This design was run with a modified .lib file in place of the original IHP SG13G2 PDK's. Gate delays, capacitances and power were changed (see the excerpt below), so these are not the results of the original IHP SG13G2. The PDK's .lef, .gds and wire RC files are unchanged.

$ cat src/rtl/nf10_upb_axis_length_monitor_if.sv
// AXI4-Stream bus bundle for the length monitor tap: master/slave views for the
// stream endpoints plus a passive all-input view for observers.
interface nf10_upb_axis_length_monitor_if #(
  parameter int unsigned axis_tkeep_width               = 32,
  parameter int unsigned axis_tuser_packet_length_width = 14
);
  logic                                      axis_tvalid;
  logic                                      axis_tready;
  logic [axis_tkeep_width-1:0]               axis_tkeep;
  logic                                      axis_tlast;
  logic [axis_tuser_packet_length_width-1:0] axis_tuser_packet_length;

  modport master (
    output axis_tvalid, axis_tkeep, axis_tlast, axis_tuser_packet_length,
    input  axis_tready
  );

  modport slave (
    input  axis_tvalid, axis_tkeep, axis_tlast, axis_tuser_packet_length,
    output axis_tready
  );

  modport monitor (
    input axis_tvalid, axis_tready, axis_tkeep, axis_tlast, axis_tuser_packet_length
  );
endinterface

$ cat src/rtl/nf10_upb_axis_length_monitor.sv
// Passive AXI4-Stream tap: tracks packet boundaries, counts bytes from tkeep and
// flags length / tkeep / tuser-change errors for a ChipScope DATA/TRIG port.
module nf10_upb_axis_length_monitor #(
  parameter int unsigned axis_tkeep_width               = 32,
  parameter int unsigned axis_tuser_packet_length_width = 14,
  parameter int unsigned counter_width                  = 32
) (
  input  logic                                        clk,
  input  logic                                        resetn,
  nf10_upb_axis_length_monitor_if.monitor             axis,
  input  logic                                        clear,
  output logic                                        in_packet,
  output logic [axis_tuser_packet_length_width:0]     byte_count,
  output logic [axis_tuser_packet_length_width:0]     last_length,
  output logic [2:0]                                  error_vec,
  output logic                                        trig,
  output logic [counter_width-1:0]                    packet_count,
  output logic [counter_width-1:0]                    error_count
);

  localparam int unsigned LW = axis_tuser_packet_length_width;
  localparam int unsigned BW = LW + 1;
  localparam int unsigned KW = axis_tkeep_width;

  localparam logic [0:0] IDLE = 1'b0;
  localparam logic [0:0] PKT  = 1'b1;

  localparam logic [KW-1:0] KEEP_ONE = {{(KW-1){1'b0}}, 1'b1};

  logic [0:0]             state_q, state_d;
  logic [BW-1:0]          byte_count_q, byte_count_d;
  logic [BW-1:0]          last_length_q, last_length_d;
  logic [LW-1:0]          len_ref_q, len_ref_d;
  logic [2:0]             error_vec_q, error_vec_d;
  logic                   trig_q, trig_d;
  logic [counter_width-1:0] packet_count_q, packet_count_d;
  logic [counter_width-1:0] error_count_q, error_count_d;

  logic          beat;
  logic [BW-1:0] keep_ones;
  logic [BW-1:0] base;
  logic [BW:0]   sum;
  logic [BW-1:0] acc;
  logic [LW-1:0] len_eff;
  logic          keep_legal;

  assign beat = axis.axis_tvalid & axis.axis_tready;

  always_comb begin
    keep_ones = '0;
    for (int unsigned i = 0; i < KW; i++) begin
      keep_ones = keep_ones + BW'(axis.axis_tkeep[i]);
    end
  end

  // Legal tkeep is 2^n-1 with n>0: x & (x+1) is zero only for LSB-contiguous ones.
  always_comb begin
    keep_legal = (|axis.axis_tkeep) &&
                 ((axis.axis_tkeep & (axis.axis_tkeep + KEEP_ONE)) == '0) &&
                 (axis.axis_tlast || (&axis.axis_tkeep));
  end

  // A first beat starts from zero and compares against its own tuser value.
  assign base    = (state_q == IDLE) ? '0 : byte_count_q;
  assign len_eff = (state_q == IDLE) ? axis.axis_tuser_packet_length : len_ref_q;
  assign sum     = {1'b0, base} + {1'b0, keep_ones};
  assign acc     = sum[BW] ? '1 : sum[BW-1:0];

  always_comb begin
    state_d        = state_q;
    byte_count_d   = byte_count_q;
    last_length_d  = last_length_q;
    len_ref_d      = len_ref_q;
    error_vec_d    = '0;
    packet_count_d = packet_count_q;
    error_count_d  = error_count_q;

    if (beat) begin
      byte_count_d   = acc;
      error_vec_d[1] = ~keep_legal;
      if (state_q == IDLE) begin
        len_ref_d = axis.axis_tuser_packet_length;
      end else begin
        error_vec_d[2] = (axis.axis_tuser_packet_length != len_ref_q);
      end
      if (axis.axis_tlast) begin
        state_d        = IDLE;
        last_length_d  = acc;
        packet_count_d = packet_count_q + counter_width'(1);
        error_vec_d[0] = (acc != {1'b0, len_eff});
      end else begin
        state_d = PKT;
      end
    end

    if (trig_q && (error_count_q != '1)) begin
      error_count_d = error_count_q + counter_width'(1);
    end

    if (clear) begin
      packet_count_d = '0;
      error_count_d  = '0;
      last_length_d  = '0;
    end

    trig_d = |error_vec_d;
  end

  always_ff @(posedge clk or negedge resetn) begin
    if (!resetn) begin
      state_q        <= IDLE;
      byte_count_q   <= '0;
      last_length_q  <= '0;
      len_ref_q      <= '0;
      error_vec_q    <= '0;
      trig_q         <= 1'b0;
      packet_count_q <= '0;
      error_count_q  <= '0;
    end else begin
      state_q        <= state_d;
      byte_count_q   <= byte_count_d;
      last_length_q  <= last_length_d;
      len_ref_q      <= len_ref_d;
      error_vec_q    <= error_vec_d;
      trig_q         <= trig_d;
      packet_count_q <= packet_count_d;
      error_count_q  <= error_count_d;
    end
  end

  assign in_packet    = (state_q == PKT);
  assign byte_count   = byte_count_q;
  assign last_length  = last_length_q;
  assign error_vec    = error_vec_q;
  assign trig         = trig_q;
  assign packet_count = packet_count_q;
  assign error_count  = error_count_q;

endmodule

$ cat src/flat_wrapper.sv
// flat-port wrapper written by rule: the top's interface ports become plain ports
module nf10_upb_axis_length_monitor_flat 
#(
  parameter int unsigned axis_tkeep_width               = 32,
  parameter int unsigned axis_tuser_packet_length_width = 14,
  parameter int unsigned counter_width                  = 32
)
  (clk, resetn, clear, in_packet, byte_count, last_length, error_vec, trig, packet_count, error_count, axis_axis_tvalid, axis_axis_tready, axis_axis_tkeep, axis_axis_tlast, axis_axis_tuser_packet_length);
  nf10_upb_axis_length_monitor_if #(.axis_tkeep_width(axis_tkeep_width), .axis_tuser_packet_length_width(axis_tuser_packet_length_width)) axis_i ();
  input  logic clk;
  input  logic resetn;
  input  logic clear;
  output logic in_packet;
  output logic [axis_tuser_packet_length_width:0] byte_count;
  output logic [axis_tuser_packet_length_width:0] last_length;
  output logic [2:0] error_vec;
  output logic trig;
  output logic [counter_width-1:0] packet_count;
  output logic [counter_width-1:0] error_count;
  input wire logic [$bits(axis_i.axis_tvalid)-1:0] axis_axis_tvalid;
  input wire logic [$bits(axis_i.axis_tready)-1:0] axis_axis_tready;
  input wire logic [$bits(axis_i.axis_tkeep)-1:0] axis_axis_tkeep;
  input wire logic [$bits(axis_i.axis_tlast)-1:0] axis_axis_tlast;
  input wire logic [$bits(axis_i.axis_tuser_packet_length)-1:0] axis_axis_tuser_packet_length;
  assign axis_i.axis_tvalid = axis_axis_tvalid;
  assign axis_i.axis_tready = axis_axis_tready;
  assign axis_i.axis_tkeep = axis_axis_tkeep;
  assign axis_i.axis_tlast = axis_axis_tlast;
  assign axis_i.axis_tuser_packet_length = axis_axis_tuser_packet_length;
  nf10_upb_axis_length_monitor #(.axis_tkeep_width(axis_tkeep_width), .axis_tuser_packet_length_width(axis_tuser_packet_length_width), .counter_width(counter_width)) u_core (.clk(clk), .resetn(resetn), .axis(axis_i), .clear(clear), .in_packet(in_packet), .byte_count(byte_count), .last_length(last_length), .error_vec(error_vec), .trig(trig), .packet_count(packet_count), .error_count(error_count));
endmodule
$ cat config.mk
export PLATFORM = ihp-sg13g2
export DESIGN_NAME = nf10_upb_axis_length_monitor_flat
export DESIGN_NICKNAME = d
export VERILOG_FILES = /design/src/rtl/nf10_upb_axis_length_monitor_if.sv /design/src/rtl/nf10_upb_axis_length_monitor.sv /design/src/flat_wrapper.sv
export SDC_FILE = /design/constraint.sdc
export NUM_CORES = 1
export LEC_CHECK = 0
export ABC_AREA = 1
export BUFFER_PORTS_ARGS = -buffer_cell sg13g2_buf_4
export CAP_MARGIN = 10
export CORE_MARGIN = 20
export CORE_UTILIZATION = 30
export CTS_CLUSTER_SIZE = 8
export DETAILED_ROUTE_END_ITERATION = 8
export LIB_FILES = /design/modified/sg13g2_stdcell_typ_1p20V_25C.lib
export PLACE_DENSITY = 0.45
export SLEW_MARGIN = 20
export SYNTH_ARGS = -nofsm -noshare
export SYNTH_HDL_FRONTEND = slang
export SYNTH_SLANG_ARGS = --single-unit
$ cat constraint.sdc
create_clock -name clk -period 5 [get_ports clk]
set_clock_uncertainty 0.1 [all_clocks]
set_input_delay 0.5 -clock clk [delete_from_list [all_inputs] [get_ports clk]]
set_output_delay 0.5 -clock clk [all_outputs]
set_load 0.02 [all_outputs]
$ cat ihp-sg13g2_excerpts/config.mk
# Some lines of ihp-sg13g2/config.mk
# A value set with ?= is a default, which the design's own settings replace.
export DONT_USE_CELLS += \
sg13g2_lgcp_1 \
sg13g2_sighold \
sg13g2_slgcp_1 \
sg13g2_dfrbp_2
export IO_PLACER_V ?= Metal2
export IO_PLACER_H ?= Metal3
export CORE_MARGIN ?= 17.5
export PLACE_DENSITY ?= 0.65
export MIN_ROUTING_LAYER    ?= Metal2
export MAX_ROUTING_LAYER    ?= Metal5
$ cat ihp-sg13g2_excerpts/tech.lef
# Some lines of ihp-sg13g2/lef/sg13g2_tech.lef
LAYER Metal2
  TYPE ROUTING ;
  DIRECTION VERTICAL ;
  PITCH 0.48 ;
  WIDTH 0.20 ;
END Metal2
LAYER Metal3
  TYPE ROUTING ;
  DIRECTION HORIZONTAL ;
  PITCH 0.42 ;
  WIDTH 0.20 ;
END Metal3
LAYER Metal4
  TYPE ROUTING ;
  DIRECTION VERTICAL ;
  PITCH 0.48 ;
  WIDTH 0.20 ;
END Metal4
LAYER Metal5
  TYPE ROUTING ;
  DIRECTION HORIZONTAL ;
  PITCH 0.42 ;
  WIDTH 0.20 ;
END Metal5
# Some lines of ihp-sg13g2/lef/sg13g2_stdcell.lef
SITE CoreSite
  CLASS CORE ;
  SIZE 0.48 BY 3.78 ;
END CoreSite
$ cat ihp-sg13g2_excerpts/setRC.tcl
# Some lines of ihp-sg13g2/setRC.tcl
# kohm/um and pF/um, for estimates until the routed wires are extracted.
set_layer_rc -layer Metal2 -resistance 2.53519E-03 -capacitance 1.69121E-04
set_layer_rc -layer Metal3 -resistance 1.54329E-03 -capacitance 1.82832E-04
set_layer_rc -layer Metal4 -resistance 6.31424E-04 -capacitance 1.66454E-04
set_layer_rc -layer Metal5 -resistance 6.84051E-04 -capacitance 8.57431E-05
set_wire_rc -signal -resistance 2.07259E-03 -capacitance 1.73072E-04
set_wire_rc -clock -resistance 2.48603E-03 -capacitance 1.44812E-04
$ cat ihp-sg13g2_excerpts/modified/cells.lib
/* modified .lib: these are not the original PDK's values */
/* An excerpt, not the whole library; the values are the modified ones that the flow read. Cells:
   for some kinds of gate, the type with the most total area after synthesis of run 1. It also
   covers part of the worst setup path after layout of run 1. Some of that path's arcs have their
   delay table, with only the index points near the path's slews and loads. The other tables are
   samples, cut to their first index points. Everything else is left out. */
/* /design/modified/sg13g2_stdcell_typ_1p20V_25C.lib (modified) */
library (sg13g2_stdcell_typ_1p20V_25C) {
  delay_model : table_lookup;
  capacitive_load_unit (1,pf);
  leakage_power_unit : "1pW";
  time_unit : "1ns";
  voltage_unit : "1V";
  nom_voltage : 1.2;
  power_lut_template (POWER_7x7ds1) {
    variable_1 : input_transition_time;
    variable_2 : total_output_net_capacitance;
  }
  lu_table_template (TIMING_DELAY_7x7ds1) {
    variable_1 : input_net_transition;
    variable_2 : total_output_net_capacitance;
  }
  power_lut_template (passive_POWER_7x1ds1) {
    variable_1 : input_transition_time;
  }
  cell (sg13g2_a21oi_1) {
    area : 9.072;
    cell_leakage_power : 106.464;
    pin (Y) {
      direction : "output";
      function : "!((A1*A2)+B1)";
      timing () {
        related_pin : "A1";
        timing_sense : negative_unate;
        timing_type : combinational;
        cell_rise (TIMING_DELAY_7x7ds1) {
          index_1 ("0.0186, 0.0966");
          index_2 ("0.001, 0.0234");
          values ( \
            "0.0562922, 0.214444", \
            "0.0871774, 0.253394" \
          );
        }
      }
    }
    pin (A1) {
      direction : "input";
      capacitance : 0.00464144;
    }
    pin (A2) {
      direction : "input";
      capacitance : 0.00469621;
    }
    pin (B1) {
      direction : "input";
      capacitance : 0.00443257;
    }
  }
  cell (sg13g2_and3_1) {
    area : 12.7008;
    cell_leakage_power : 190.661;
    pin (X) {
      direction : "output";
      function : "(A*B*C)";
      timing () {
        related_pin : "A";
        timing_sense : positive_unate;
        timing_type : combinational;
        cell_rise (TIMING_DELAY_7x7ds1) {
          index_1 ("0.0186, 0.0966");
          index_2 ("0.001, 0.0234, 0.039");
          values ( \
            "0.0791124, 0.145647, 0.184334", \
            "0.107096, 0.17408, 0.213021" \
          );
        }
      }
    }
    pin (A) {
      direction : "input";
      capacitance : 0.00332179;
    }
    pin (B) {
      direction : "input";
      capacitance : 0.00329388;
    }
    pin (C) {
      direction : "input";
      capacitance : 0.00330445;
    }
  }
  cell (sg13g2_buf_1) {
    area : 7.2576;
    cell_leakage_power : 155.547;
    pin (X) {
      direction : "output";
      function : "A";
      timing () {
        related_pin : "A";
        timing_sense : positive_unate;
        timing_type : combinational;
        cell_fall (TIMING_DELAY_7x7ds1) {
          index_1 ("0.0186, 0.0966, 0.174");
          index_2 ("0.001, 0.0234, 0.039, 0.0648");
          values ( \
            "0.0432126, 0.0884706, 0.117075, 0.164138", \
            "0.0700947, 0.116552, 0.14521, 0.19231", \
            "0.0864452, 0.13404, 0.162788, 0.210014" \
          );
        }
      }
    }
    pin (A) {
      direction : "input";
      capacitance : 0.00346299;
    }
  }
  cell (sg13g2_buf_4) {
    area : 14.5152;
    pin (X) {
      direction : "output";
      function : "A";
      timing () {
        related_pin : "A";
        timing_sense : positive_unate;
        timing_type : combinational;
        cell_fall (TIMING_DELAY_7x7ds1) {
          index_1 ("0.0186, 0.0966");
          index_2 ("0.001, 0.0936, 0.156");
          values ( \
            "0.0512046, 0.10385, 0.132888", \
            "0.081873, 0.135345, 0.164512" \
          );
        }
      }
    }
    pin (A) {
      direction : "input";
      capacitance : 0.00566429;
    }
  }
  cell (sg13g2_dfrbpq_1) {
    area : 48.9888;
    cell_leakage_power : 474.78;
    pin (Q) {
      direction : "output";
      function : "IQ";
      timing () {
        related_pin : "CLK";
        timing_sense : non_unate;
        timing_type : rising_edge;
        cell_rise (TIMING_DELAY_7x7ds1) {
          index_1 ("0.0186, 0.0966, 0.174");
          index_2 ("0.001, 0.0234, 0.039");
          values ( \
            "0.0984766, 0.13958, 0.166869", \
            "0.122146, 0.163612, 0.190974", \
            "0.138318, 0.179707, 0.207063" \
          );
        }
      }
    }
    pin (CLK) {
      direction : "input";
      capacitance : 0.0034898;
      internal_power () {
        rise_power (passive_POWER_7x1ds1) {
          index_1 ("0.0186, 0.0966");
          values ( \
            "0.00894791, 0.00863501" \
          );
        }
      }
    }
    pin (D) {
      direction : "input";
      capacitance : 0.00178872;
    }
    pin (RESET_B) {
      direction : "input";
      capacitance : 0.00640919;
    }
    ff (IQ,IQN) {
      clear : "RESET_B'";
      clocked_on : "CLK";
      next_state : "D";
    }
  }
  cell (sg13g2_inv_1) {
    area : 5.4432;
    cell_leakage_power : 44.1022;
    pin (Y) {
      direction : "output";
      function : "!(A)";
      timing () {
        related_pin : "A";
        timing_sense : negative_unate;
        timing_type : combinational;
        cell_rise (TIMING_DELAY_7x7ds1) {
          index_1 ("0.0186, 0.0966, 0.174");
          index_2 ("0.001, 0.0234");
          values ( \
            "0.0129558, 0.053485", \
            "0.025095, 0.0802488", \
            "0.0311594, 0.101449" \
          );
        }
      }
    }
    pin (A) {
      direction : "input";
      capacitance : 0.00329757;
    }
  }
  cell (sg13g2_nand2_1) {
    area : 7.2576;
    cell_leakage_power : 115.369;
    pin (Y) {
      direction : "output";
      function : "!(A*B)";
      timing () {
        related_pin : "A";
        timing_sense : negative_unate;
        timing_type : combinational;
        cell_rise (TIMING_DELAY_7x7ds1) {
          index_1 ("0.0186, 0.0966");
          index_2 ("0.001, 0.0234");
          values ( \
            "0.0254442, 0.0972835", \
            "0.0489503, 0.145055" \
          );
        }
      }
      internal_power () {
        related_pin : "B";
        rise_power (POWER_7x7ds1) {
          index_1 ("0.0186, 0.0966, 0.174");
          index_2 ("0.001, 0.0234");
          values ( \
            "0.00182224, 0.00196007", \
            "0.00167973, 0.0018329", \
            "0.00178841, 0.00177529" \
          );
        }
      }
    }
    pin (A) {
      direction : "input";
      capacitance : 0.00383829;
    }
    pin (B) {
      direction : "input";
      capacitance : 0.0039609;
    }
  }
  cell (sg13g2_nor2_1) {
    area : 7.2576;
    cell_leakage_power : 87.8989;
    pin (Y) {
      direction : "output";
      function : "!(A+B)";
      timing () {
        related_pin : "A";
        timing_sense : negative_unate;
        timing_type : combinational;
        cell_rise (TIMING_DELAY_7x7ds1) {
          index_1 ("0.0186, 0.0966");
          index_2 ("0.001, 0.0234");
          values ( \
            "0.0494985, 0.204042", \
            "0.0774205, 0.240767" \
          );
        }
      }
    }
    pin (A) {
      direction : "input";
      capacitance : 0.00434817;
    }
    pin (B) {
      direction : "input";
      capacitance : 0.00417426;
    }
  }
  cell (sg13g2_nor2_2) {
    area : 10.8864;
    pin (Y) {
      direction : "output";
      function : "!(A+B)";
      timing () {
        related_pin : "A";
        timing_sense : negative_unate;
        timing_type : combinational;
        cell_rise (TIMING_DELAY_7x7ds1) {
          index_1 ("0.0186, 0.0966");
          index_2 ("0.001, 0.0234");
          values ( \
            "0.0464856, 0.12532", \
            "0.0740192, 0.16154" \
          );
        }
      }
    }
    pin (A) {
      direction : "input";
      capacitance : 0.00829875;
    }
    pin (B) {
      direction : "input";
      capacitance : 0.00801418;
    }
  }
  cell (sg13g2_o21ai_1) {
    area : 9.072;
    cell_leakage_power : 111.443;
    pin (Y) {
      direction : "output";
      function : "!((A1+A2)*B1)";
      timing () {
        related_pin : "A2";
        timing_sense : negative_unate;
        timing_type : combinational;
        cell_rise (TIMING_DELAY_7x7ds1) {
          index_1 ("0.0186, 0.0966");
          index_2 ("0.001, 0.0234");
          values ( \
            "0.0444477, 0.164437", \
            "0.066802, 0.191514" \
          );
        }
      }
      internal_power () {
        related_pin : "B1";
        rise_power (POWER_7x7ds1) {
          index_1 ("0.0186, 0.0966, 0.174");
          index_2 ("0.001, 0.0234, 0.039");
          values ( \
            "0.00158805, 0.00206962, 0.00206247", \
            "0.00144423, 0.0018483, 0.00188484", \
            "0.00158327, 0.00171265, 0.00184052" \
          );
        }
      }
    }
    pin (A1) {
      direction : "input";
      capacitance : 0.00515847;
    }
    pin (A2) {
      direction : "input";
      capacitance : 0.00511112;
    }
    pin (B1) {
      direction : "input";
      capacitance : 0.00491073;
    }
  }
  cell (sg13g2_or2_1) {
    area : 9.072;
    cell_leakage_power : 87.3202;
    pin (X) {
      direction : "output";
      function : "(A+B)";
      timing () {
        related_pin : "A";
        timing_sense : positive_unate;
        timing_type : combinational;
        cell_rise (TIMING_DELAY_7x7ds1) {
          index_1 ("0.0186, 0.0966, 0.174");
          index_2 ("0.001, 0.0234");
          values ( \
            "0.0631307, 0.137022", \
            "0.104754, 0.179231", \
            "0.131597, 0.207048" \
          );
        }
      }
    }
    pin (A) {
      direction : "input";
      capacitance : 0.00311063;
    }
    pin (B) {
      direction : "input";
      capacitance : 0.00289437;
    }
  }
  cell (sg13g2_xnor2_1) {
    area : 14.5152;
    cell_leakage_power : 233.72;
    pin (Y) {
      direction : "output";
      function : "!(A^B)";
      timing () {
        related_pin : "B";
        timing_sense : non_unate;
        timing_type : combinational;
        cell_rise (TIMING_DELAY_7x7ds1) {
          index_1 ("0.0186, 0.0966");
          index_2 ("0.001, 0.0234");
          values ( \
            "0.0320552, 0.122543", \
            "0.0512986, 0.147032" \
          );
        }
      }
    }
    pin (A) {
      direction : "input";
      capacitance : 0.00652128;
    }
    pin (B) {
      direction : "input";
      capacitance : 0.00590244;
    }
  }
}
Results with the modified .lib:
Word level (Yosys, flattened, before mapping)
Index checks and enable logic that the tools add are counted.

storage, ports and cells
  bits in registers = 113
  input port bits = 52
  output and inout bits = 99
  logic and storage cells = 76

operators by class
  add/sub/neg operators = 35
  equal/unequal tests = 3
  multiplexer cells = 15
  bitwise logic cells = 3
  reduce and logical (&&, ||, !) cells = 12

operators by type and width
  operator                                                         number
  15-bit by 1-bit adder with 15-bit output                         30
  32-bit two-way mux                                               5
  32-bit by 1-bit adder with 32-bit output, second input constant  3
  15-bit two-way mux                                               5
  32-bit bitwise AND                                               1
  32-bit logical NOT                                               1
  32-bit inequality test, second input constant                    1
  32-bit AND reduction                                             1
  32-bit OR reduction                                              1
  15-bit by 15-bit adder with 16-bit output                        1
  15-bit by 14-bit inequality test with 1-bit output               1
  14-bit two-way mux                                               1
  14-bit inequality test                                           1
  2-bit nonzero test                                               3
  1-bit logical AND                                                3
  1-bit two-way mux                                                3
  3-bit two-way mux                                                1
  3-bit OR reduction                                               1
  1-bit by 1-bit adder with 2-bit output                           1
  2-bit AND reduction                                              1
  1-bit bitwise AND                                                1
  1-bit logical OR                                                 1
  1-bit inverter                                                   1

Depth between registers and ports, before layout
Gate-level depths: netlist of run 1.

  depth in word-level cells = 37
  gate-level depth with buffers = 37
  mapped depth without buffers = 37

Worst setup path after synthesis of run 1
No wires, ideal clock.

  path kind = input port to flip-flop
  from = input axis_axis_tkeep[6]
  to = register u_core.trig_q, in the netlist u_core.trig
  library setup time = 0.079 ns
  arrival = 3.794 ns
  data required time = 4.821 ns
  setup slack = 1.027 ns
  cell stages on the path = 37
  buffers on the path = 1
  cells stage by stage = nor2_1 nand2b_1 xnor2_1 inv_1 xnor2_1 xnor2_1 xnor2_1 xnor2_1 xnor2_1 xnor2_1 xnor2_1 xnor2_1 xnor2_1 nor2b_2 o21ai_1 inv_2 o21ai_1 inv_1 o21ai_1 xnor2_1 nand2b_1 o21ai_1 inv_2 o21ai_1 inv_1 o21ai_1 nand3_1 nor2b_2 nand3b_1 buf_4 nand2_2 xor2_1 nand2_2 nor2_2 nand2_2 o21ai_1 nand2_2

on the way
  longest elaborated chain between the ends = 32
  elaborated cells between the ends (all ways) = 41
  those cells by class = 28 x add/sub; 1 x eq/ne; 3 x mux; 2 x bitwise; 7 x reduce/logical

ends and longest elaborated chain
  element                                                  RTL line                             RTL
  start, declared                                          flat_wrapper.sv:22                   input wire logic [$bits(axis_i.axis_tkeep)-1:0] axis_axis_tkeep;
  15-bit by 1-bit adder with 15-bit output (26 in series)  nf10_upb_axis_length_monitor.sv:52   keep_ones = keep_ones + BW'(axis.axis_tkeep[i]);
  15-bit by 15-bit adder with 16-bit output                nf10_upb_axis_length_monitor.sv:66   assign sum = {1'b0, base} + {1'b0, keep_ones};
  15-bit two-way mux                                       nf10_upb_axis_length_monitor.sv:67   assign acc = sum[BW] ? '1 : sum[BW-1:0];
  15-bit by 14-bit inequality test with 1-bit output       nf10_upb_axis_length_monitor.sv:90   error_vec_d[0] = (acc != {1'b0, len_eff});
  1-bit two-way mux                                        nf10_upb_axis_length_monitor.sv:86   if (axis.axis_tlast) begin
  3-bit two-way mux (*)                                    nf10_upb_axis_length_monitor.sv:78   if (beat) begin
  3-bit OR reduction (*)                                   nf10_upb_axis_length_monitor.sv:106  trig_d = |error_vec_d;
  net u_core.trig_d                                        nf10_upb_axis_length_monitor.sv:35   logic trig_q, trig_d;
  end signal, assigned                                     nf10_upb_axis_length_monitor.sv:125  trig_q <= trig_d;
  end, declared                                            nf10_upb_axis_length_monitor.sv:35

Mark *: on every way through the listed nets, which the timed path passes. The rest lies on a longest branch.
A chain may end at the register's enable or synchronous reset.

Worst setup path in the final report of run 1
Same ends and word-level chain as after synthesis.

Cells and area after synthesis of run 1, for the excerpt's cell types
cells by type
  library cell                   number  area (um^2)
  dfrbpq_1                       113     5535.7
  o21ai_1                        133     1206.6
  nand2_1                        147     1066.9
  inv_1                          156     849.1
  xnor2_1                        51      740.3
  nor2_1                         45      326.6
  a21oi_1                        30      272.2
  and3_1                         18      228.6
  nor2_2                         15      163.3
  buf_1                          18      130.6
  buf_4                          5       72.6
  or2_1                          8       72.6
  types not in the excerpt (20)  211     2320.5
  all cells                      950     12985.6

Cell delays on the worst setup path of the routed design of run 1
Extracted parasitics: loads include the wires, and delays are computed at the effective capacitance, not at the whole load.

start of the path
  path kind = input port to flip-flop
  arrival at the input port = 0.5000 ns

arc by arc
  library cell     timing arc  edge in and out  input wire delay (ns)  input transition (ns)  fanout  load (pF)  cell delay (ns)
  buf_4            A -> X      fall -> fall     0.0001                 0.0002                 4       0.0198     0.0546
  nor2_1           A -> Y      fall -> rise     0.0002                 0.0234                 3       0.0184     0.1718
  nand2b_1         A_N -> Y    rise -> rise     0.0002                 0.1946                 1       0.0074     0.1451
  xnor2_1          B -> Y      rise -> rise     0.0001                 0.0624                 2       0.0086     0.0744
  nand2_1          B -> Y      rise -> fall     0.0001                 0.0695                 1       0.0054     0.0793
  nand2_1          A -> Y      fall -> rise     0.0000                 0.0583                 2       0.0107     0.0739
  xnor2_1          B -> Y      rise -> rise     0.0001                 0.0686                 2       0.0112     0.0869
  xor2_1           B -> X      rise -> rise     0.0000                 0.0838                 3       0.0193     0.1409
  xor2_1           B -> X      rise -> rise     0.0003                 0.1246                 1       0.0074     0.1026
  xnor2_1          B -> Y      rise -> rise     0.0000                 0.0645                 2       0.0112     0.0861
  xor2_1           B -> X      rise -> rise     0.0001                 0.0838                 2       0.0125     0.1141
  xor2_1           B -> X      rise -> rise     0.0001                 0.0877                 2       0.0109     0.1088
  [13 not listed]  --          --               --                     --                     --      --         --
  nand3_1          A -> Y      rise -> fall     0.0002                 0.1765                 4       0.0282     0.3166
  nor2b_2          A -> Y      fall -> rise     0.0005                 0.2895                 4       0.0212     0.1926
  nand3b_1         B -> Y      rise -> fall     0.0002                 0.1671                 1       0.0041     0.1327
  buf_1            A -> X      fall -> fall     0.0000                 0.0853                 5       0.0284     0.1215
  buf_1            A -> X      fall -> fall     0.0002                 0.0771                 5       0.0436     0.1463
  nand2_2          A -> Y      fall -> rise     0.0002                 0.1145                 2       0.0118     0.0712
  xor2_1           B -> X      rise -> rise     0.0001                 0.0554                 1       0.0088     0.0915
  nand2_2          B -> Y      rise -> fall     0.0000                 0.0728                 1       0.0094     0.0783
  nor2_2           A -> Y      fall -> rise     0.0001                 0.0530                 1       0.0085     0.0861
  nand2_2          A -> Y      rise -> fall     0.0001                 0.0773                 1       0.0064     0.0640
  o21ai_1          A2 -> Y     fall -> rise     0.0000                 0.0459                 2       0.0155     0.1309
  nand2_2          A -> Y      rise -> fall     0.0003                 0.1387                 1       0.0029     0.0680

at the end point
  arrival = 4.4255 ns
  data required time = 5.1593 ns
  setup slack = 0.7338 ns

Results with the modified .lib:
==> run metrics, run 1 <==
status finished, violations left; violated checks fanout limit; Final Worst Setup Slack between 0.7 and 0.8 ns; Power Density ~280 nW/um^2; largest net degree at the start of global routing 17; core area ~42000 sq um; Reg power frac a little under a quarter; Util after Layout between 30% and 40%; CP max stage delay 0.32 ns; CTS sink count roughly 110; share of layout cells above drive strength 1 between 20% and 30%; area of the mapped netlist 13000 sq um; sw power about 2.1 mW; Starting Density 30.6%; Worst Path Arrival 4.43 ns; post-route ant nets 0; gr usage total slightly below 7%; root buf cell buf_8; Detailed Place HPWL approximately 25 mm; Leak Pwr ~2200 nW; Clock Power Share ~29%; post-route setup TNS 0 ns; average size of a mapped cell roughly 14 sq um; Tcrit/Tclk final 85.3%; critical path launch point type input pin; unrepaired setup endpoints after global routing no; CTS tree built; stages on the worst setup path 37; Post-CTS Setup Bufs 0; routed wire length per instance roughly 26 um; Clk Latency, worst-skew pair between 0.3 and 0.4 ns; Worst slew margin between 80% and 90%; initial antenna violation count 0; Avg Vias per Cell about 5.5; max_cap viols 0; top-area cell type share of the netlist area 42.6%; Min-Delay Path Class reg2reg; die area 61500 sq um; Worst Setup End Kind flip-flop; Fin Hold WS roughly 0.12 ns; Buffers & Inverters on Critical Path 6; IO buf count 150; Critical R2R Launch u_core.error_count[1]$_DFFE_PN0P_; Fin. Hold Viols 0; placed cells 1127; Cell Rows 54; post-cts repair resize count 0; post-place setup slack between 0.3 and 0.4 ns; Synth Instances between 900 and 1000; combinational cell fraction of total power between 40% and 50%; critical path class in2reg; DRT Pass-1 Iters 4; crit path max fanout 5; Pins Over Slew Limit 0; Worst Path Required around 5.2 ns; GRT overflow 0; die width ~250 um; Initial DRC Count 200; Ports 151; Die Height approximately 250 um; worst r2r dst u_core.error_count[26]$_DFFE_PN0P_; CP Launch Point axis_axis_tkeep[6]; slowest CP cell nand3_1; endpoints failing setup 0; dominant synthesized flop cell dfrbpq_1; Max Fclk between 0.2 and 0.25 GHz; Synth area leader dfrbpq_1; H-tree Lvls 5; hold buffer count at CTS 0; clock-pin slew on the worst setup and hold paths roughly 0.020 ns; distinct cell type count after synthesis 32; ANT cells 0; Synth area leaders dfrbpq_1, o21ai_1, nand2_1; CP delay by family, top simple AND/OR/NAND/NOR gates; most common cell after layout, fill and taps aside inv_1; flop2flop setup slack roughly 0.76 ns; Pint about 2.7 mW; pins over their fanout limit 1; Reg2Reg Depth 33; Seq/Total Area, Yosys between 40% and 50%; maximum vdd drop around 4.3 mV; Worst-Margin Slew roughly 0.42 ns; Tmin final around 4.3 ns; sw frac 44.4%; DR vias about 6500; most used cell, CP xor2_1; CTS Buffer Depth 3; vias in the first global route 6954; global-route wire length before repair 47.7 mm; total CTS buffers 49; DRC 0; Worst Setup EP u_core.trig$_DFF_PN0_; most frequent cells in the layout inv_1, buf_4, nand2_1; Routed WL around 30 mm; Post-Layout Cell Count about 1200; GPL Wtd Cong roughly 0.52; Yosys warnings 1; Post-Syn Nets 1002; area grow syn2layout 30.4%; number of tapcells 0; Final Net Count 1230; #FFs+latches synth around 110
==> registers in the layout, summed over array words and instances (netlist names) <==
signal	cells
u_core.error_vec	3
u_core.error_count	32
u_core.trig	1
u_core.len_ref_q	14
u_core.in_packet	1
u_core.byte_count	15
u_core.last_length	15
u_core.packet_count	32
==> how the worst min path moves through the flow <==
stage / start / end / slack, ns / cells after the start
CTS: u_core.last_length[7]$_DFFE_PN0P_ / u_core.last_length[7]$_DFFE_PN0P_ / 0.12 / 2
floorplan: u_core.len_ref_q[8]$_DFFE_PN0P_ / u_core.len_ref_q[8]$_DFFE_PN0P_ / 0.11 / 2
global placement: u_core.last_length[1]$_DFFE_PN0P_ / u_core.last_length[1]$_DFFE_PN0P_ / 0.12 / 2
finish: u_core.last_length[11]$_DFFE_PN0P_ / u_core.last_length[11]$_DFFE_PN0P_ / 0.12 / 2
detailed placement: u_core.last_length[5]$_DFFE_PN0P_ / u_core.last_length[5]$_DFFE_PN0P_ / 0.11 / 2
global route: u_core.last_length[7]$_DFFE_PN0P_ / u_core.last_length[7]$_DFFE_PN0P_ / 0.13 / 2
==> cell type report <==
class                           count  area, sq um
Fill cell                        2715        25500
Sequential cell                   113         5540
Inverter                          158          864
Timing Repair Buffer              203         2560
Clock buffer                       64         1610
Multi-Input combinational cell    653         6360
==> cells in the mapped netlist (2+ instances only) <==
| master | count |
|---|---|
| a21o_1 | 11 |
| a21oi_1 | 30 |
| a221oi_1 | 10 |
| a22oi_1 | 2 |
| and2_1 | 10 |
| and3_1 | 18 |
| buf_1 | 18 |
| buf_2 | 3 |
| buf_4 | 5 |
| dfrbpq_1 | 113 |
| inv_1 | 156 |
| inv_2 | 2 |
| nand2_1 | 147 |
| nand2_2 | 24 |
| nand2b_1 | 37 |
| nand3_1 | 18 |
| nand3b_1 | 5 |
| nand4_1 | 12 |
| nor2_1 | 45 |
| nor2_2 | 15 |
| nor2b_1 | 12 |
| nor2b_2 | 3 |
| nor3_1 | 17 |
| nor4_1 | 7 |
| o21ai_1 | 133 |
| or2_1 | 8 |
| xnor2_1 | 51 |
| xor2_1 | 34 |
==> power groups by stage <==
stage	logic, mW	registers, mW	clock network, mW
finish	2.29	1.13	1.37
CTS	2.34	1.13	1.39
detailed placement	2.33	1.13	0
global placement	2.33	1.13	0
global route	2.62	1.13	1.45
floorplan	1.78	1.14	0
==> kinds of logic after synthesis <==
logic type / synth area share [%]
AO/OA/AOI/OAI: 13.7
XOR/XNOR: 9.50
buffers and inverters: 8.43
flip-flops: 42.6
AND/OR/NAND/NOR: 25.7
==> tightest hold or removal path: stages (launching register included) <==
cell and delay [ns]:
dfrbpq_1 0.11, nand2_1 0.05, o21ai_1 0.04
==> per-stage QoR <==
step | area [sq um] | total power, mW
finish | 16900 | 4.79
global route | 16900 | 5.21
CTS | 16900 | 4.85
detailed placement | 15300 | 3.46
global placement | 15300 | 3.46
floorplan | 13000 | 2.92
==> routing by layer <==
layer / part of all wire (%) / global-route usage (%) / wire (um)
Metal2: 51 / 15.4 / 15800
Metal3: 48 / 11.9 / 14900
Metal4: 0.51 / 0 / 157
Metal5: 0 / 0 / 0
Note: power is estimated with default switching activity, not from simulation.
==> run 2: changes to the inputs <==
--- a/config.mk
+++ b/config.mk
@@ -14,6 +14,7 @@
 export DETAILED_ROUTE_END_ITERATION = 8
 export LIB_FILES = /design/modified/sg13g2_stdcell_typ_1p20V_25C.lib
 export PLACE_DENSITY = 0.45
+export RECOVER_POWER = 25
 export SLEW_MARGIN = 20
 export SYNTH_ARGS = -nofsm -noshare
 export SYNTH_HDL_FRONTEND = slang
Results with the modified .lib:
==> run metrics, run 2 (synthesis gave the netlist of run 1 again) <==
Die Height 248 um (unchanged); endpoints failing setup 0 (unchanged); post-place setup slack 0.382 ns (unchanged); ANT cells 0 (unchanged); Starting Density 30.6% (unchanged); slowest CP cell nand3_1 (unchanged); critical path launch point type input pin (unchanged); Post-CTS Setup Bufs 0 (unchanged); Power Density 283 nW/um^2 (about the same); global-route wire length before repair 47.7 mm (unchanged); CTS tree built (unchanged); initial antenna violation count 0 (unchanged); Tmin final 4.27 ns (about the same); Worst slew margin 83.2% (was 83.4%); Worst Path Arrival 4.43 ns (about the same); max_cap viols 0 (unchanged); post-cts repair resize count 0 (unchanged); vias in the first global route 6954 (unchanged); WL Metal4 126 um (was 157 um); Tcrit/Tclk final 85.5% (was 85.3%); hold buffer count at CTS 0 (unchanged); most used cell, CP xor2_1 (unchanged); critical path class in2reg (unchanged); Leak Pwr 2170 nW (about the same); post-route ant nets 0 (unchanged); GPL Wtd Cong 0.523 (unchanged); area grow syn2layout 30.3% (was 30.4%); Worst Setup End Kind flip-flop (unchanged); CP max stage delay 0.32 ns (about the same); CTS sink count 113 (unchanged); maximum vdd drop 4.32 mV (about the same); wire length on Metal2 15.8 mm (about the same); core area 42400 sq um (unchanged); total CTS buffers 49 (unchanged); Pins Over Slew Limit 0 (unchanged); clock-pin slew on the worst setup and hold paths 0.02 ns (about the same); routed wire length per instance 25.9 um (about the same); CTS Buffer Depth 3 (unchanged); GRT overflow 0 (unchanged); Routed WL 30.8 mm (about the same); Initial DRC Count 238 (was 200); Overall Power 4.79 mW (about the same); gr usage total 6.74% (unchanged); Max Fclk 0.234 GHz (about the same); share of layout cells above drive strength 1 20.4% (was 20.6%); most frequent cells in the layout inv_1, buf_4, nand2_1 (unchanged); most common cell after layout, fill and taps aside inv_1 (unchanged); Clk Latency, worst-skew pair 0.36 ns (about the same); root buf cell buf_8 (unchanged); Metal3 Wirelength 14.9 mm (unchanged); H-tree Lvls 5 (unchanged); Post-Layout Cell Count 1191 (unchanged); crit path max fanout 5 (unchanged); DR vias 6487 (was 6499); Ports 151 (unchanged); placed cells 1127 (unchanged); Final Net Count 1230 (unchanged); Worst Path Required 5.16 ns (about the same); largest net degree at the start of global routing 17 (unchanged); IO buf count 150 (unchanged); DRC 0 (unchanged); DRT Pass-1 Iters 4 (unchanged); Detailed Place HPWL 25.1 mm (unchanged); Util after Layout 39.9% (about the same); Min-Delay Path Class reg2reg (unchanged); Avg Vias per Cell 5.45 (was 5.46); die width 248 um (unchanged); Cell Rows 54 (unchanged); pins over their fanout limit 1 (unchanged); status finished, violations left (unchanged); Final Worst Setup Slack 0.726 ns (was 0.734 ns); post-route setup TNS 0 ns (unchanged); unrepaired setup endpoints after global routing no (unchanged); die area 61500 sq um (unchanged); Fin. Hold Viols 0 (unchanged); Worst-Margin Slew 0.421 ns (was 0.417 ns); violated checks fanout limit (unchanged); number of tapcells 0 (unchanged)
-- run 2: cell count changes in the layout (fill, tap and decap cells not counted) --
cell,before,now
buf_4,150,148
dlygate4sd2_1,0,1
buf_1,68,69
-- run 2: final timing paths --
check | startpoint | end | slack [ns] | cells after the start
min in group asynchronous | resetn | u_core.last_length[9]$_DFFE_PN0P_ | 0.33 | 1
hold / removal | u_core.last_length[11]$_DFFE_PN0P_ | u_core.last_length[11]$_DFFE_PN0P_ | 0.12 | 2
setup / recovery | axis_axis_tkeep[6] | u_core.trig$_DFF_PN0_ | 0.73 | 37
hold reg to reg | u_core.last_length[11]$_DFFE_PN0P_ | u_core.last_length[11]$_DFFE_PN0P_ | 0.12 | 2
max in group asynchronous | resetn | u_core.error_count[19]$_DFFE_PN0P_ | 3.39 | 6
setup reg to reg | u_core.error_count[1]$_DFFE_PN0P_ | u_core.error_count[26]$_DFFE_PN0P_ | 0.76 | 33
-- run 2: report_power, final --
group / internal [mW] / switching [mW]
Clock: 0.867 / 0.504
Combinational: 0.715 / 1.58
Sequential: 1.08 / 0.0453
Total: 2.66 / 2.13
-- run 2: per-layer routing --
layer	track usage [%]	part of all wire, %	vias to the layer above
Metal1	-	-	3597
Metal2	15.4	51	2865
Metal3	11.9	48	25
Metal4	0	0.41	0
Metal5	0	0	-
-- run 2: metrics by stage --
step	hold WS (ns)	cell area, sq um
after global placement	0.117	15300
after floorplan	0.109	13000
final	0.119	16900
after global routing	0.131	16900
after CTS	0.119	16900
after detailed placement	0.113	15300
-- run 2: final cells by class --
class | instances | area (sq um)
timing repair buffer | 203 | 2550
multi-input combinational | 653 | 6360
clock buffer | 64 | 1610
fill | 2716 | 25500
sequential | 113 | 5540
inverter | 158 | 864
-- run 2: critical path, delay by kind of cell --
kind | cells | cell delay, ns
xor+xnor | 12 | 1.22
compound gates | 6 | 0.67
simple gates | 13 | 1.60
buf+inv | 6 | 0.43
==> run 3: changes to the inputs <==
--- a/config.mk
+++ b/config.mk
@@ -13,7 +13,7 @@
 export CTS_CLUSTER_SIZE = 8
 export DETAILED_ROUTE_END_ITERATION = 8
 export LIB_FILES = /design/modified/sg13g2_stdcell_typ_1p20V_25C.lib
-export PLACE_DENSITY = 0.45
+export PLACE_DENSITY = 0.47
 export RECOVER_POWER = 25
 export SLEW_MARGIN = 20
 export SYNTH_ARGS = -nofsm -noshare
==> constraint.sdc (replaced) <==
create_clock -name clk -period 3.7 [get_ports clk]
set_clock_uncertainty 0.1 [all_clocks]
set_input_delay 0.37 -clock clk [delete_from_list [all_inputs] [get_ports clk]]
set_output_delay 0.37 -clock clk [all_outputs]
set_load 0.02 [all_outputs]
Results with the modified .lib:
==> run metrics, run 3 (synthesis gave the netlist of run 1 again) <==
largest net degree at the start of global routing 17 (unchanged); DR vias 7076 (was 6487); WL Metal4 243 um (was 126 um); FILL cells 2667 (was 2716); wire length on Metal2 16.3 mm (was 15.8 mm); Tmin final between 3 and 4 ns; gr usage total 7.01% (was 6.74%); Routed WL 32.4 mm (was 30.8 mm); pins over their fanout limit 1 (unchanged); post-route ant nets 0 (unchanged); Starting Density 30.6% (unchanged); GPL Wtd Cong 0.516 (was 0.523); Ports 151 (unchanged); status finished, violations left (unchanged); most frequent cells in the layout buf_1, inv_1, buf_4 (was inv_1, buf_4, nand2_1); max_cap viols 0 (unchanged); root buf cell buf_8 (unchanged); area of the multi-input gates 6440 sq um (was 6360 sq um); Worst Path Arrival 3.90 ns (was 4.43 ns); Post-Layout Cell Count 1342 (was 1191); Cell Rows 54 (unchanged); Die Height 248 um (unchanged); DRT Pass-1 Iters 4 (unchanged); Pins Over Slew Limit 0 (unchanged); area grow syn2layout 42.2% (was 30.3%); CTS sink count 113 (unchanged); maximum vdd drop 16.8 mV (was 4.32 mV); routed wire length per instance 24.2 um (was 25.9 um); top sig layer Metal4 (unchanged); share of layout cells above drive strength 1 21.7% (was 20.4%); FF+latch area 5540 sq um (about the same); Worst slew margin 82.5% (was 83.2%); Buffers & Inverters on Critical Path 17 (was 6); critical path launch point type input pin (unchanged); CP max stage delay 0.19 ns (was 0.32 ns); placed cells 1241 (was 1127); Detailed Place HPWL 26.1 mm (was 25.1 mm); DRC 0 (unchanged); global-route wire length before repair 49.3 mm (was 47.7 mm); clock-pin slew on the worst setup and hold paths 0.02 ns (about the same); Metal3 Wirelength 15.9 mm (was 14.9 mm); GRT overflow 0 (unchanged); most used cell, CP buf_1 (was xor2_1); Avg Vias per Cell 5.27 (was 5.45); violated checks fanout limit, setup timing (was fanout limit); CTS tree built (unchanged); stages on the worst setup path 43 (was 37); Fin. Hold Viols 0 (unchanged); H-tree Lvls 5 (unchanged); Final Worst Setup Slack -0.0298 ns (was 0.726 ns); die width 248 um (unchanged); Initial DRC Count 272 (was 238); IO buf count 150 (unchanged); Reg2Reg Depth 36 (was 33); CTS Buffer Depth 3 (unchanged); Leak Pwr 2070 nW (was 2170 nW); initial antenna violation count 0 (unchanged); Worst-Margin Slew 0.438 ns (was 0.421 ns); hold buffer count at CTS 0 (unchanged); CP delay by family, top XOR/XNOR gates (was simple AND/OR/NAND/NOR gates); Tcrit/Tclk final 101%; vias in the first global route 7338 (was 6954); Worst Path Required 3.87 ns (was 5.16 ns); ANT cells 0 (unchanged); crit path max fanout 3 (was 5); Worst Setup End Kind flip-flop (unchanged); Max Fclk about 0.27 GHz; die area 61500 sq um (unchanged); unrepaired setup endpoints after global routing yes (was no); slowest CP cell a21o_1 (was nand3_1); Clk Latency, worst-skew pair 0.36 ns (about the same); Power Density 383 nW/um^2 (was 283 nW/um^2); Area after DPL 16200 sq um (was 15300 sq um); most common cell after layout, fill and taps aside buf_1 (was inv_1); Final Net Count 1381 (was 1230); total CTS buffers 49 (unchanged); critical path class in2reg (unchanged); Min-Delay Path Depth 2 (unchanged); number of tapcells 0 (unchanged); core area 42400 sq um (unchanged); endpoints failing setup 2 (was 0); Min-Delay Path Class in2reg (was reg2reg); Design Area, Final 18500 sq um (was 16900 sq um)
## run 3: cell count changes in the layout (fill, tap and decap cells not counted), moves of 4 or more
cell	delta
nor2_2	+6
nand2_2	+7
buf_16	+7
nor2_1	-6
inv_2	+5
buf_1	+134
buf_2	+9
inv_1	-7
nor2b_1	-4
nand2_1	-7
nor2b_2	+4
## run 3: path summary, 6_finish.rpt
path / slack (ns) / to / start
min: 0.06 / u_core.error_count[10]$_DFFE_PN0P_ / clear
max: -0.03 / u_core.trig$_DFF_PN0_ / axis_axis_tkeep[12]
min in group asynchronous: 0.07 / u_core.last_length[12]$_DFFE_PN0P_ / resetn
max reg2reg: 0.09 / u_core.error_count[7]$_DFFE_PN0P_ / u_core.error_count[2]$_DFFE_PN0P_
min reg2reg: 0.12 / u_core.last_length[6]$_DFFE_PN0P_ / u_core.last_length[6]$_DFFE_PN0P_
max in group asynchronous: 2.49 / u_core.error_count[26]$_DFFE_PN0P_ / resetn
## run 3: layer usage
layer	up-vias	track usage (%)
Metal2	3127	15.9
Metal4	0	0
Metal3	54	12.5
Metal5	-	0
Metal1	3895	-
## run 3: cell type report
cell class	instances	share of cell area, %
multi-input cells	653	34.9
flip-flops and latches	113	30.0
repair buffers	354	21.4
clock buffers	64	8.74
inverters	158	4.91
## run 3: worst register-to-register path: cells and delay by family (launching register included)
family / cells / stage delay [ns]
simple gates: 27 / 2.80
flops: 1 / 0.12
buf+inv: 8 / 0.36
compound gates: 1 / 0.13
## run 3: timing repair
action / 4_1_cts / 5_1_grt
gates resized for setup: 0 / 52
setup buffers: 0 / 39
setup endpoints to repair: 0 / 38
## run 3: stage by stage
stage / hold slack [ns] / utilization, % / total power, mW / setup WS (ns) / setup TNS, ns
2_1_floorplan: 0.109 / - / 3.95 / -0.139 / -0.241
3_3_place_gp: 0.113 / 38.2 / 5.04 / -0.267 / -0.548
3_5_place_dp: 0.113 / 38.2 / 5.05 / -0.330 / -0.777
4_1_cts: 0.00543 / 42.0 / 6.93 / 0.0253 / 0
5_1_grt: 0.0328 / 43.5 / 7.62 / -0.375 / -5.76
6_report: 0.0615 / 43.5 / 7.07 / -0.0298 / -0.0425
## run 3: power breakdown
part / switching (mW) / internal [mW] / total [mW]
logic: 2.38 / 1.31 / 3.69
registers: 0.0618 / 1.46 / 1.52
clock network: 0.680 / 1.17 / 1.85
total: 3.12 / 3.94 / 7.07
